[src/rtl/mem_tipos_pkg.sv]
`default_nettype none
// ============================================================================
//  Package     : mem_tipos
//  Description : Shared types for the store-side sub-word write path:
//                store size encodings, the store FSM state type and the
//                natural-alignment check for SB/SH/SW requests.
//  Revision    : 1.0 - initial release
// ============================================================================
package mem_tipos;

    // Store size encodings as presented on req_size; 2'b11 is illegal.
    localparam logic [1:0] TAM_BYTE    = 2'b00;
    localparam logic [1:0] TAM_MEIA    = 2'b01;
    localparam logic [1:0] TAM_PALAVRA = 2'b10;

    // Store sequencer states.
    typedef enum logic [1:0] {
        OCIOSO  = 2'd0,
        LE      = 2'd1,
        ESCREVE = 2'd2,
        FIM     = 2'd3
    } estado_t;

    // True when the access is naturally aligned for its size and the size
    // encoding itself is legal.
    function automatic logic alinhamento_ok(input logic [1:0] offset,
                                            input logic [1:0] tam);
        logic ok;
        case (tam)
            TAM_BYTE:    ok = 1'b1;
            TAM_MEIA:    ok = ~offset[0];
            TAM_PALAVRA: ok = (offset == 2'b00);
            default:     ok = 1'b0;
        endcase
        return ok;
    endfunction

endpackage : mem_tipos
`default_nettype wire

[src/rtl/insere_parcial.sv]
`default_nettype none
// ============================================================================
//  Module      : insere_parcial
//  Description : Combinational lane insertion. Places the low byte or low
//                halfword of 'dado' into the little-endian lane selected by
//                'offset' inside 'palavra'; every other bit of 'palavra' is
//                passed through unchanged. A full-word size returns 'dado'.
//                This is the write-side inverse of the load extender.
//  Ports       : palavra   in  32  existing memory word
//                dado      in  32  store data (low 8/16 bits for byte/half)
//                offset    in  2   byte offset inside the word
//                tam       in  2   size encoding (mem_tipos::TAM_*)
//                resultado out 32  merged word
//  Revision    : 1.0 - initial release
// ============================================================================
module insere_parcial
    import mem_tipos::*;
(
    input  logic [31:0] palavra,
    input  logic [31:0] dado,
    input  logic [1:0]  offset,
    input  logic [1:0]  tam,
    output logic [31:0] resultado
);

    always_comb begin
        resultado = palavra;
        case (tam)
            TAM_BYTE: begin
                case (offset)
                    2'd0:    resultado[7:0]   = dado[7:0];
                    2'd1:    resultado[15:8]  = dado[7:0];
                    2'd2:    resultado[23:16] = dado[7:0];
                    default: resultado[31:24] = dado[7:0];
                endcase
            end
            TAM_MEIA: begin
                // offset[0] is guaranteed zero by the alignment check.
                if (offset[1]) begin
                    resultado[31:16] = dado[15:0];
                end else begin
                    resultado[15:0]  = dado[15:0];
                end
            end
            TAM_PALAVRA: resultado = dado;
            default:     resultado = palavra;
        endcase
    end

endmodule : insere_parcial
`default_nettype wire

[src/rtl/armazena_parcial.sv]
`default_nettype none
// ============================================================================
//  Module      : armazena_parcial
//  Description : Store-side sub-word write unit. Turns SB/SH/SW requests into
//                whole-word accesses on a word-only data memory. Byte and
//                halfword stores read the target word, merge the new lane and
//                write it back; word stores write directly. Misaligned or
//                illegal-size requests are rejected with a one-cycle pulse.
//  Ports       : clock, reset (async, active-high)
//                req_valid/req_ready/req_addr/req_data/req_size : request
//                mem_addr/mem_rd/mem_wr/mem_wdata/mem_rdata/mem_ack : memory
//                done             : one-cycle pulse, store completed
//                erro_alinhamento : one-cycle pulse, request rejected
//                All outputs are registered.
//  Revision    : 1.0 - initial release
// ============================================================================
module armazena_parcial
    import mem_tipos::*;
#(
    parameter int ADDR_W = 32
) (
    input  logic              clock,
    input  logic              reset,
    input  logic              req_valid,
    output logic              req_ready,
    input  logic [ADDR_W-1:0] req_addr,
    input  logic [31:0]       req_data,
    input  logic [1:0]        req_size,
    output logic [ADDR_W-1:0] mem_addr,
    output logic              mem_rd,
    output logic              mem_wr,
    output logic [31:0]       mem_wdata,
    input  logic [31:0]       mem_rdata,
    input  logic              mem_ack,
    output logic              done,
    output logic              erro_alinhamento
);

    estado_t r_estado;
    estado_t w_prox_estado;

    // Captured request fields needed by the read-modify-write merge.
    logic [31:0]       r_dado;
    logic [1:0]        r_offset;
    logic [1:0]        r_tam;

    // Registered outputs.
    logic              r_req_ready;
    logic [ADDR_W-1:0] r_mem_addr;
    logic              r_mem_rd;
    logic              r_mem_wr;
    logic [31:0]       r_mem_wdata;
    logic              r_done;
    logic              r_erro;

    // Next values of the registered outputs.
    logic              w_prox_ready;
    logic [ADDR_W-1:0] w_prox_addr;
    logic              w_prox_rd;
    logic              w_prox_wr;
    logic [31:0]       w_prox_wdata;
    logic              w_prox_done;
    logic              w_prox_erro;

    logic              w_aceita;
    logic              w_legal;
    logic              w_captura;
    logic [31:0]       w_mesclada;

    // req_ready is only high while idle, so acceptance implies OCIOSO.
    assign w_aceita  = req_valid && r_req_ready;
    assign w_legal   = alinhamento_ok(req_addr[1:0], req_size);
    assign w_captura = w_aceita && w_legal;

    insere_parcial u_insere (
        .palavra   (mem_rdata),
        .dado      (r_dado),
        .offset    (r_offset),
        .tam       (r_tam),
        .resultado (w_mesclada)
    );

    // ------------------------------------------------------------------
    // State and output registers
    // ------------------------------------------------------------------
    always_ff @(posedge clock or posedge reset) begin
        if (reset) begin
            r_estado    <= OCIOSO;
            r_req_ready <= 1'b1;
            r_mem_addr  <= '0;
            r_mem_rd    <= 1'b0;
            r_mem_wr    <= 1'b0;
            r_mem_wdata <= '0;
            r_done      <= 1'b0;
            r_erro      <= 1'b0;
            r_dado      <= '0;
            r_offset    <= '0;
            r_tam       <= '0;
        end else begin
            r_estado    <= w_prox_estado;
            r_req_ready <= w_prox_ready;
            r_mem_addr  <= w_prox_addr;
            r_mem_rd    <= w_prox_rd;
            r_mem_wr    <= w_prox_wr;
            r_mem_wdata <= w_prox_wdata;
            r_done      <= w_prox_done;
            r_erro      <= w_prox_erro;
            if (w_captura) begin
                r_dado   <= req_data;
                r_offset <= req_addr[1:0];
                r_tam    <= req_size;
            end
        end
    end

    // ------------------------------------------------------------------
    // Next-state logic
    // ------------------------------------------------------------------
    always_comb begin
        w_prox_estado = r_estado;
        case (r_estado)
            OCIOSO: begin
                if (w_captura) begin
                    w_prox_estado = (req_size == TAM_PALAVRA) ? ESCREVE : LE;
                end
            end
            LE: begin
                if (mem_ack) begin
                    w_prox_estado = ESCREVE;
                end
            end
            ESCREVE: begin
                if (mem_ack) begin
                    w_prox_estado = FIM;
                end
            end
            default: w_prox_estado = OCIOSO;
        endcase
    end

    // ------------------------------------------------------------------
    // Output logic: strobes follow the state being entered, so each one is
    // high exactly while the FSM sits in the matching state and drops the
    // cycle after mem_ack. Being mutually exclusive states, rd and wr can
    // never overlap.
    // ------------------------------------------------------------------
    always_comb begin
        w_prox_rd    = (w_prox_estado == LE);
        w_prox_wr    = (w_prox_estado == ESCREVE);
        w_prox_done  = (w_prox_estado == FIM);
        // A rejected request stays in OCIOSO but still drops ready for one
        // cycle, so the requester sees the error before it can resubmit.
        w_prox_ready = (w_prox_estado == OCIOSO) && !w_aceita;
        w_prox_erro  = w_aceita && !w_legal;

        w_prox_addr  = r_mem_addr;
        w_prox_wdata = r_mem_wdata;
        if (w_captura) begin
            w_prox_addr = {req_addr[ADDR_W-1:2], 2'b00};
            if (req_size == TAM_PALAVRA) begin
                w_prox_wdata = req_data;
            end
        end
        if ((r_estado == LE) && mem_ack) begin
            w_prox_wdata = w_mesclada;
        end
    end

    assign req_ready        = r_req_ready;
    assign mem_addr         = r_mem_addr;
    assign mem_rd           = r_mem_rd;
    assign mem_wr           = r_mem_wr;
    assign mem_wdata        = r_mem_wdata;
    assign done             = r_done;
    assign erro_alinhamento = r_erro;

endmodule : armazena_parcial
`default_nettype wire

[config.mk]
export PLATFORM = ihp-sg13g2
export DESIGN_NAME = armazena_parcial
export DESIGN_NICKNAME = d
export VERILOG_FILES = /design/src/rtl/mem_tipos_pkg.sv /design/src/rtl/insere_parcial.sv /design/src/rtl/armazena_parcial.sv
export SDC_FILE = /design/constraint.sdc
export NUM_CORES = 1
export LEC_CHECK = 0
export BUFFER_PORTS_ARGS = -buffer_cell sg13g2_buf_2
export CORE_UTILIZATION = 55
export CTS_CLUSTER_SIZE = 7
export DETAILED_ROUTE_END_ITERATION = 12
export GPL_TIMING_DRIVEN = 0
export PLACE_DENSITY_LB_ADDON = 0.05
export SLEW_MARGIN = 20
export SYNTH_ARGS = -nofsm -noshare
export SYNTH_HDL_FRONTEND = slang
export SYNTH_HIERARCHICAL = 1
export SYNTH_SLANG_ARGS = --single-unit
[constraint.sdc]
create_clock -name clock -period 6 [get_ports clock]
set_clock_uncertainty 0.05 [all_clocks]
set_input_delay 0.9 -clock clock [delete_from_list [all_inputs] [get_ports clock]]
set_output_delay 0.9 -clock clock [all_outputs]
set_load 0.05 [all_outputs]
==> results of run 1 <==
-- critical path: stages --
cell,delay (ns)
buf_2,0.08
nand2b_1,0.12
nor4_2,0.46
buf_8,0.20
buf_1,0.25
mux2_1,0.23
mux2_1,0.12
-- state kept, by name, summed over array words and instances (netlist names) --
name / cells
erro_alinhamento: 1
r_offset: 2
mem_wdata: 32
done: 1
r_dado: 32
req_ready: 1
mem_rd: 1
r_tam: 2
mem_addr: 30
mem_wr: 1
r_estado: 2
-- where the power goes --
part           switching (uW)  internal (uW)
logic                     712            545
registers                 157           1420
clock network             168            205
total                    1040           2170
-- area by class of cell --
class | count | area, um^2
tie | 2 | 14.5
fill | 789 | 5110
clock buffer | 17 | 392
clock inverter | 7 | 38.1
timing repair buffer | 207 | 1810
inverter | 7 | 38.1
multi-input combinational | 284 | 3940
buffer | 24 | 290
sequential | 105 | 5140
-- layer usage --
layer / track usage (%) / vias up
Metal1: - / 2055
Metal2: 26.4 / 1856
Metal3: 16.2 / 65
Metal4: 0 / 0
Metal5: 0 / -
-- cells in the final DEF, fill, tap and decap left out, drive strengths merged --
cell | Yosys | routed
nor2 | 10 | 10
a21o | 3 | 3
nor3 | 1 | 1
inv | 7 | 14
nor4 | 1 | 1
dfrbpq | 105 | 105
nand3 | 5 | 5
a21oi | 7 | 7
tielo | 1 | 2
or2 | 2 | 2
and3 | 9 | 9
o21ai | 11 | 11
a221oi | 10 | 10
a22oi | 18 | 18
or4 | 1 | 1
nand2 | 42 | 42
buf | 24 | 248
mux2 | 139 | 139
nand3b | 2 | 2
nor2b | 9 | 9
nand2b | 8 | 8
and2 | 6 | 6
-- worst paths after layout --
kind                                      end  slack [ns]  depth (start not counted)
worst max-delay path            mem_wdata[11]        3.81                          7
worst min-delay path              mem_addr[6]        0.27                          1
worst max register to register  mem_wdata[11]        4.20                          6
worst min register to register    mem_addr[6]        0.27                          1
max in group asynchronous           r_dado[4]        4.41                          5
min in group asynchronous          r_dado[26]        1.06                          4
-- logic make-up (layout without fill, tap and decap cells) --
logic type | after synthesis | in the layout | share of synthesized area [%]
multiplexers | 139 | 139 | 26.8
AO/OA/AOI/OAI | 49 | 49 | 5.92
AND/OR/NAND/NOR | 96 | 96 | 9.09
buffers and inverters | 31 | 262 | 3.49
other | 1 | 2 | 0.0770
flip-flops | 105 | 105 | 54.6
-- stage by stage --
| stage | setup WS (ns) | cell area [um^2] | util [%] | total power [uW] |
|---|---|---|---|---|
| global route | 3.76 | 11700 | 69.5 | 3350 |
| finish | 3.81 | 11700 | 69.5 | 3210 |
| floorplan | 3.04 | 9430 | - | 2460 |
| global placement | 2.32 | 11000 | 65.3 | 2800 |
| CTS | 3.82 | 11700 | 69.5 | 3220 |
| detailed placement | 3.47 | 11200 | 67.0 | 2840 |
==> summary.md, run 1 <==
| Metric | Value |
|---|---|
| Final #Nets | 750 |
| Crit Reg-Reg Startpoint | req_ready |
| Root Buffer | buf_4 |
| GRT Util Overall | between 10 and 15% |
| Yosys cell types | 30 |
| RD Place Congestion | around 0.57 |
| Outcome | finished, violations left |
| Crit path launch type | primary input |
| Area grow syn2layout | 23.8% |
| Post-CTS Setup Bufs | 0 |
| Power Density | 275 nW/um^2 |
| Drt drc | 0 |
| Worst setup path startpoint | req_addr[0] |
| Relative slew slack | approximately 77% |
| Wl on Metal2 | 11500 um |
| Metal4 WL | 278 um |
| DR top layer | Metal4 |
| Clk sinks | approximately 110 |
| Syn Inst Count | ~420 |
| Tap Cells | 0 |
| Hold Path Class | flip-flop to flip-flop |
| Fin crit share | between 30% and 40% |
| RSZ-0062 raised after global routing | false |
| Sequential share of the synthesized area | 54.6% |
| Mapped cell area | between 9000 and 10000 um^2 |
| HPWL after DPL | roughly 17000 um |
| # port buffers | between 150 and 200 |
| Initial antenna violation count | 0 |
| Cells after DPL | 629 |
| Mean area per synthesized cell | approximately 22 um^2 |
| Core ar. | about 17000 um^2 |
| Row count | 34 |
| Initial Utilization | between 50% and 60% |
| Vias in the first global route | approximately 4300 |
| Top post-synthesis cells by area | dfrbpq_1 55%, mux2_1 26%, nand2_1 3.2% |
| Main synth FF type | dfrbpq_1 |
| Clock tree buffer depth | 2 |
| Hold wc startpoint | mem_addr[6] |
| Crit path capture type | flip-flop |
| Ratio of cells with drive above 1 in the final layout | a little under a third |
| Total grt overflow | 0 |
| TritonCTS clock tree | done |
| Critical path arrival | between 2 and 2.5 ns |
| Sum of negative setup slack | 0 ns |
| Total die area | 27500 um^2 |
| Max-fanout violation count | 1 |
| Via count | between 3000 and 4000 |
| Vias/cell | a little over 6 |
| Most frequent cell after synthesis | mux2_1 |
| Min cycle time layout | 2.19 ns |
| Required time of the worst setup path | around 6.2 ns |
| Die width | between 150 and 200 um |
| Post-Layout Cell Count | 653 |
| Leakage | around 0.40 uW |
| Per-cell routed wire length | 32.3 um |
| FMAX | roughly 460 MHz |
| PostCTS Resize Cnt | 0 |
| Final number of hold-violating endpoints | 0 |
| H-tree depth | 4 |
| Failing checks | fanout limit |
| Slew Limit Fails | 0 |
| Ant diodes | 0 |
| Ports | 171 |
| DR WL Metal3 | slightly above 9000 um |
| Largest net degree at the start of global routing | 17 |
| Maxcap violations | 0 |
| Global-route wire length before repair | approximately 32000 um |
| Die height | approximately 170 um |
| DR iter-0 viols | 204 |
| Setup violators final | 0 |
| Post-synth top area share | a little over half |
| Worst-path clk slew | ~0.04 ns |
| Hold Buf Count CTS | 0 |
| Final wirelength | 21100 um |
| Crit path kind | primary input to flip-flop |
| Clock latency on the worst-skew pair | 0.34 ns |
| Synth warnings | 4 |
| Initial DRT Pass Iterations | 4 |
| Slew @ Worst Pin | approximately 0.56 ns |
| Routed Antenna Nets | 0 |
| FF+latch count, synth | 105 |
| Top cell type by total area after synthesis | dfrbpq_1 |
| Largest vdd supply drop | 0.00374 V |
| Hold_ws | approximately 0.27 ns |
| Post-synth top cells | 136 x mux2_1, 105 x dfrbpq_1, 42 x nand2_1 |
| CTS buffer count | 17 |
| Crit-path max FO | 8 |
Power figures use the tool's default switching activity.
==> run 2, diff against run 1 <==
--- a/config.mk
+++ b/config.mk
@@ -5,8 +5,9 @@
 export SDC_FILE = /design/constraint.sdc
 export NUM_CORES = 1
 export LEC_CHECK = 0
+export ABC_AREA = 1
 export BUFFER_PORTS_ARGS = -buffer_cell sg13g2_buf_2
-export CORE_UTILIZATION = 55
+export CORE_UTILIZATION = 48
 export CTS_CLUSTER_SIZE = 7
 export DETAILED_ROUTE_END_ITERATION = 12
 export GPL_TIMING_DRIVEN = 0
==> constraint.sdc (replaced) <==
create_clock -name clock -period 1.75 [get_ports clock]
set_clock_uncertainty 0.05 [all_clocks]
set_input_delay 0.2625 -clock clock [delete_from_list [all_inputs] [get_ports clock]]
set_output_delay 0.2625 -clock clock [all_outputs]
set_load 0.05 [all_outputs]
==> run 2 against run 1 <==
Compared with the run above:
- the flow still finishes with violations (fanout limit)
- largest cell class unchanged
- synthesized cell count increased by 44%
- worst hold slack worse by 0.16 ns
- cell count grew 30%
- cell area rose by 9.8%
- non-clock buffer count is 20 higher
- routed wire length up 16%
- critical endpoint is now mem_wdata[2]
==> summary.md, run 2 <==
| Metric | Value |
|---|---|
| Min cycle time layout | about 1.6 ns |
| Hold Buf Count CTS | 0 (unchanged) |
| Final number of hold-violating endpoints | 0 (unchanged) |
| Drt drc | 0 (unchanged) |
| PostCTS Resize Cnt | 1 (+1) |
| Critical path arrival | 1.72 ns (-0.63 ns) |
| Yosys cell types | 23 (-23%) |
| Row count | 38 (+12%) |
| Post-CTS Setup Bufs | 0 (unchanged) |
| Area grow syn2layout | 26.7% |
| Cells after DPL | 828 (+32%) |
| Clock tree buffer depth | 2 (unchanged) |
| Commonest cells after routing, fill and taps aside | 174 x buf_2, 152 x nand2_1, 105 x dfrbpq_1, 67 x o21ai_1, 53 x buf_1 |
| Top cell type by total area after synthesis | dfrbpq_1 |
| Initial antenna violation count | 0 (unchanged) |
| HPWL after DPL | 19900 um (+17%) |
| Core ar. | 20800 um^2 (+24%) |
| TritonCTS clock tree | done |
| Clk sinks | 105 (unchanged) |
| Main synth FF type | dfrbpq_1 |
| Crit path capture type | flip-flop |
| Fin crit share | 91.6% |
| Ant diodes | 0 (unchanged) |
| Top post-synthesis cells by area | dfrbpq_1 51%, nand2_1 11%, o21ai_1 6.0% |
| Largest net degree at the start of global routing | 17 (unchanged) |
| Ports | 171 (unchanged) |
| # port buffers | 168 (unchanged) |
| Leakage | 0.587 uW (+45%) |
| Max-fanout violation count | 1 (unchanged) |
| Required time of the worst setup path | 1.87 ns (-4.30 ns) |
| Tap Cells | 0 (unchanged) |
| Crit path launch type | flip-flop |
| H-tree depth | 4 (unchanged) |
| Commonest non-fill, non-tap cell in the layout | buf_2 |
| Synth warnings | 4 (unchanged) |
| Wl on Metal2 | 12700 um (+10%) |
| Cell family contributing the most delay on the critical path | buffers and inverters |
| WP buf/inv | 5 (+2) |
| Syn Inst Count | 607 (+44%) |
| Metal4 WL | 937 um (+240%) |
| Sum of negative setup slack | 0 ns (unchanged) |
| Total die area | 32500 um^2 (+18%) |
| Mean area per synthesized cell | 16.7 um^2 (-26%) |
| Global-route wire length before repair | 37400 um (+17%) |
| Total grt overflow | 0 (unchanged) |
| Post-Layout Cell Count | 852 (+30%) |
| Slowest CP cell | dfrbpq_1 |
| Final wirelength | 24500 um (+16%) |
| Routed Antenna Nets | 0 (unchanged) |
| Failing checks | fanout limit |
| FF+latch count, synth | 105 (unchanged) |
| CTS buffer count | 17 (unchanged) |
| Final #Nets | 949 (+27%) |
| Initial Utilization | 48.7% (-7.4 points) |
| Max incr delay on CP | 0.26 ns (-0.20 ns) |
| Setup violators final | 0 (unchanged) |
| Largest vdd supply drop | 0.0163 V (+330%) |
| Hold Path Class | primary input to flip-flop |
| Clock latency on the worst-skew pair | 0.30 ns (-0.04 ns) |
| Mapped cell area | 10100 um^2 (+7.3%) |
| DR iter-0 viols | 294 (+44%) |
| Worst-path clk slew | 0.03 ns (about the same) |
| Crit-path cells | inv_4 -> nor2_2 -> buf_1 -> inv_4 -> buf_8 -> buf_1 -> nand3_1 -> nand2_1 -> o21ai_1 -> a21oi_2 |
| RD Place Congestion | 0.534 (-6.4%) |
| Relative slew slack | 87.2% (+9.7 points) |
| RSZ-0062 raised after global routing | false |
| Sequential share of the synthesized area | 50.9% (-3.7 points) |
| Post-synth top area share | 50.9% (-3.7 points) |
| Total power | 11900 uW (+270%) |
| Initial DRT Pass Iterations | 4 (unchanged) |
| Crit-path max FO | 8 (unchanged) |
| Ratio of cells with drive above 1 in the final layout | 34.3% (+2.6 points) |
| Die width | 180 um (+8.6%) |
| Crit path kind | flip-flop to flip-flop |
| Maxcap violations | 0 (unchanged) |
| Slew Limit Fails | 0 (unchanged) |
| Post-synth top cells | 152 x nand2_1, 105 x dfrbpq_1, 67 x o21ai_1 |
| DR top layer | Metal5 |
| Vias in the first global route | 5164 (+20%) |
| Outcome | finished, violations left |
| Via count | 4936 (+24%) |
| Per-cell routed wire length | 28.8 um (-11%) |
| Die height | 180 um (+8.6%) |
| Power Density | 929 nW/um^2 (+240%) |
| GRT Util Overall | 10.2% (-0.12 points) |
| FMAX | between 600 and 700 MHz |
| Root Buffer | buf_8 |
| Slew @ Worst Pin | 0.320 ns (-0.244 ns) |
| DR WL Metal3 | 10900 um (+17%) |
| Most frequent cell after synthesis | nand2_1 |
| Vias/cell | 5.79 (-4.9%) |
## run 2: path summary, 6_finish.rpt
path | start | endpoint | slack [ns] | cells after the start
worst max-delay path | r_tam[1] | mem_wdata[2] | 0.15 | 10
worst min-delay path | req_addr[25] | mem_addr[25] | 0.11 | 2
worst max register to register | r_tam[1] | mem_wdata[2] | 0.15 | 10
worst min register to register | r_dado[28] | r_dado[28] | 0.24 | 2
max in group asynchronous | reset | mem_wdata[8] | 0.61 | 6
min in group asynchronous | reset | r_dado[7] | 0.42 | 4
## run 2: report_power, final
group          internal (uW)  total, uW  switching [uW]
Combinational           1620       4480            2860
Clock                   1380       2080             704
Sequential              4790       5330             536
Total                   7790      11900            4110
## run 2: cell families (layout without fill, tap and decap cells)
family,after synthesis,in the layout,synth area share (%)
AOI/OAI and AO/OA,112,112,11.6
buffers and inverters,82,326,9.21
DFF,105,105,50.9
muxes,32,32,5.74
other,1,2,0.0718
and+or+nand+nor,275,275,22.5
## run 2: area by class of cell
class,instances,area [um^2]
buffer,31,637
clock buffer,17,749
clock inverter,7,38.1
fill,1119,7940
inverter,51,296
multi-input combinational,419,4030
sequential,105,5140
tie,2,14.5
timing repair buffer,220,1900
## run 2: metrics by stage
step           hold slack, ns  setup slack, ns  utilization (%)  cell area, um^2
6_report                0.107            0.147             61.7            12800
5_1_grt                0.0784           0.0157             61.7            12800
4_1_cts                0.0877            0.138             61.7            12800
3_5_place_dp            0.230           -0.175             57.9            12000
3_3_place_gp            0.215           -0.108             56.1            11600
2_1_floorplan           0.208            0.311                -            10100
## run 2: per-layer routing
metal,vias up,track usage [%]
Metal1,2553,-
Metal2,2231,26.2
Metal3,150,15.7
Metal4,2,0.220
Metal5,-,0
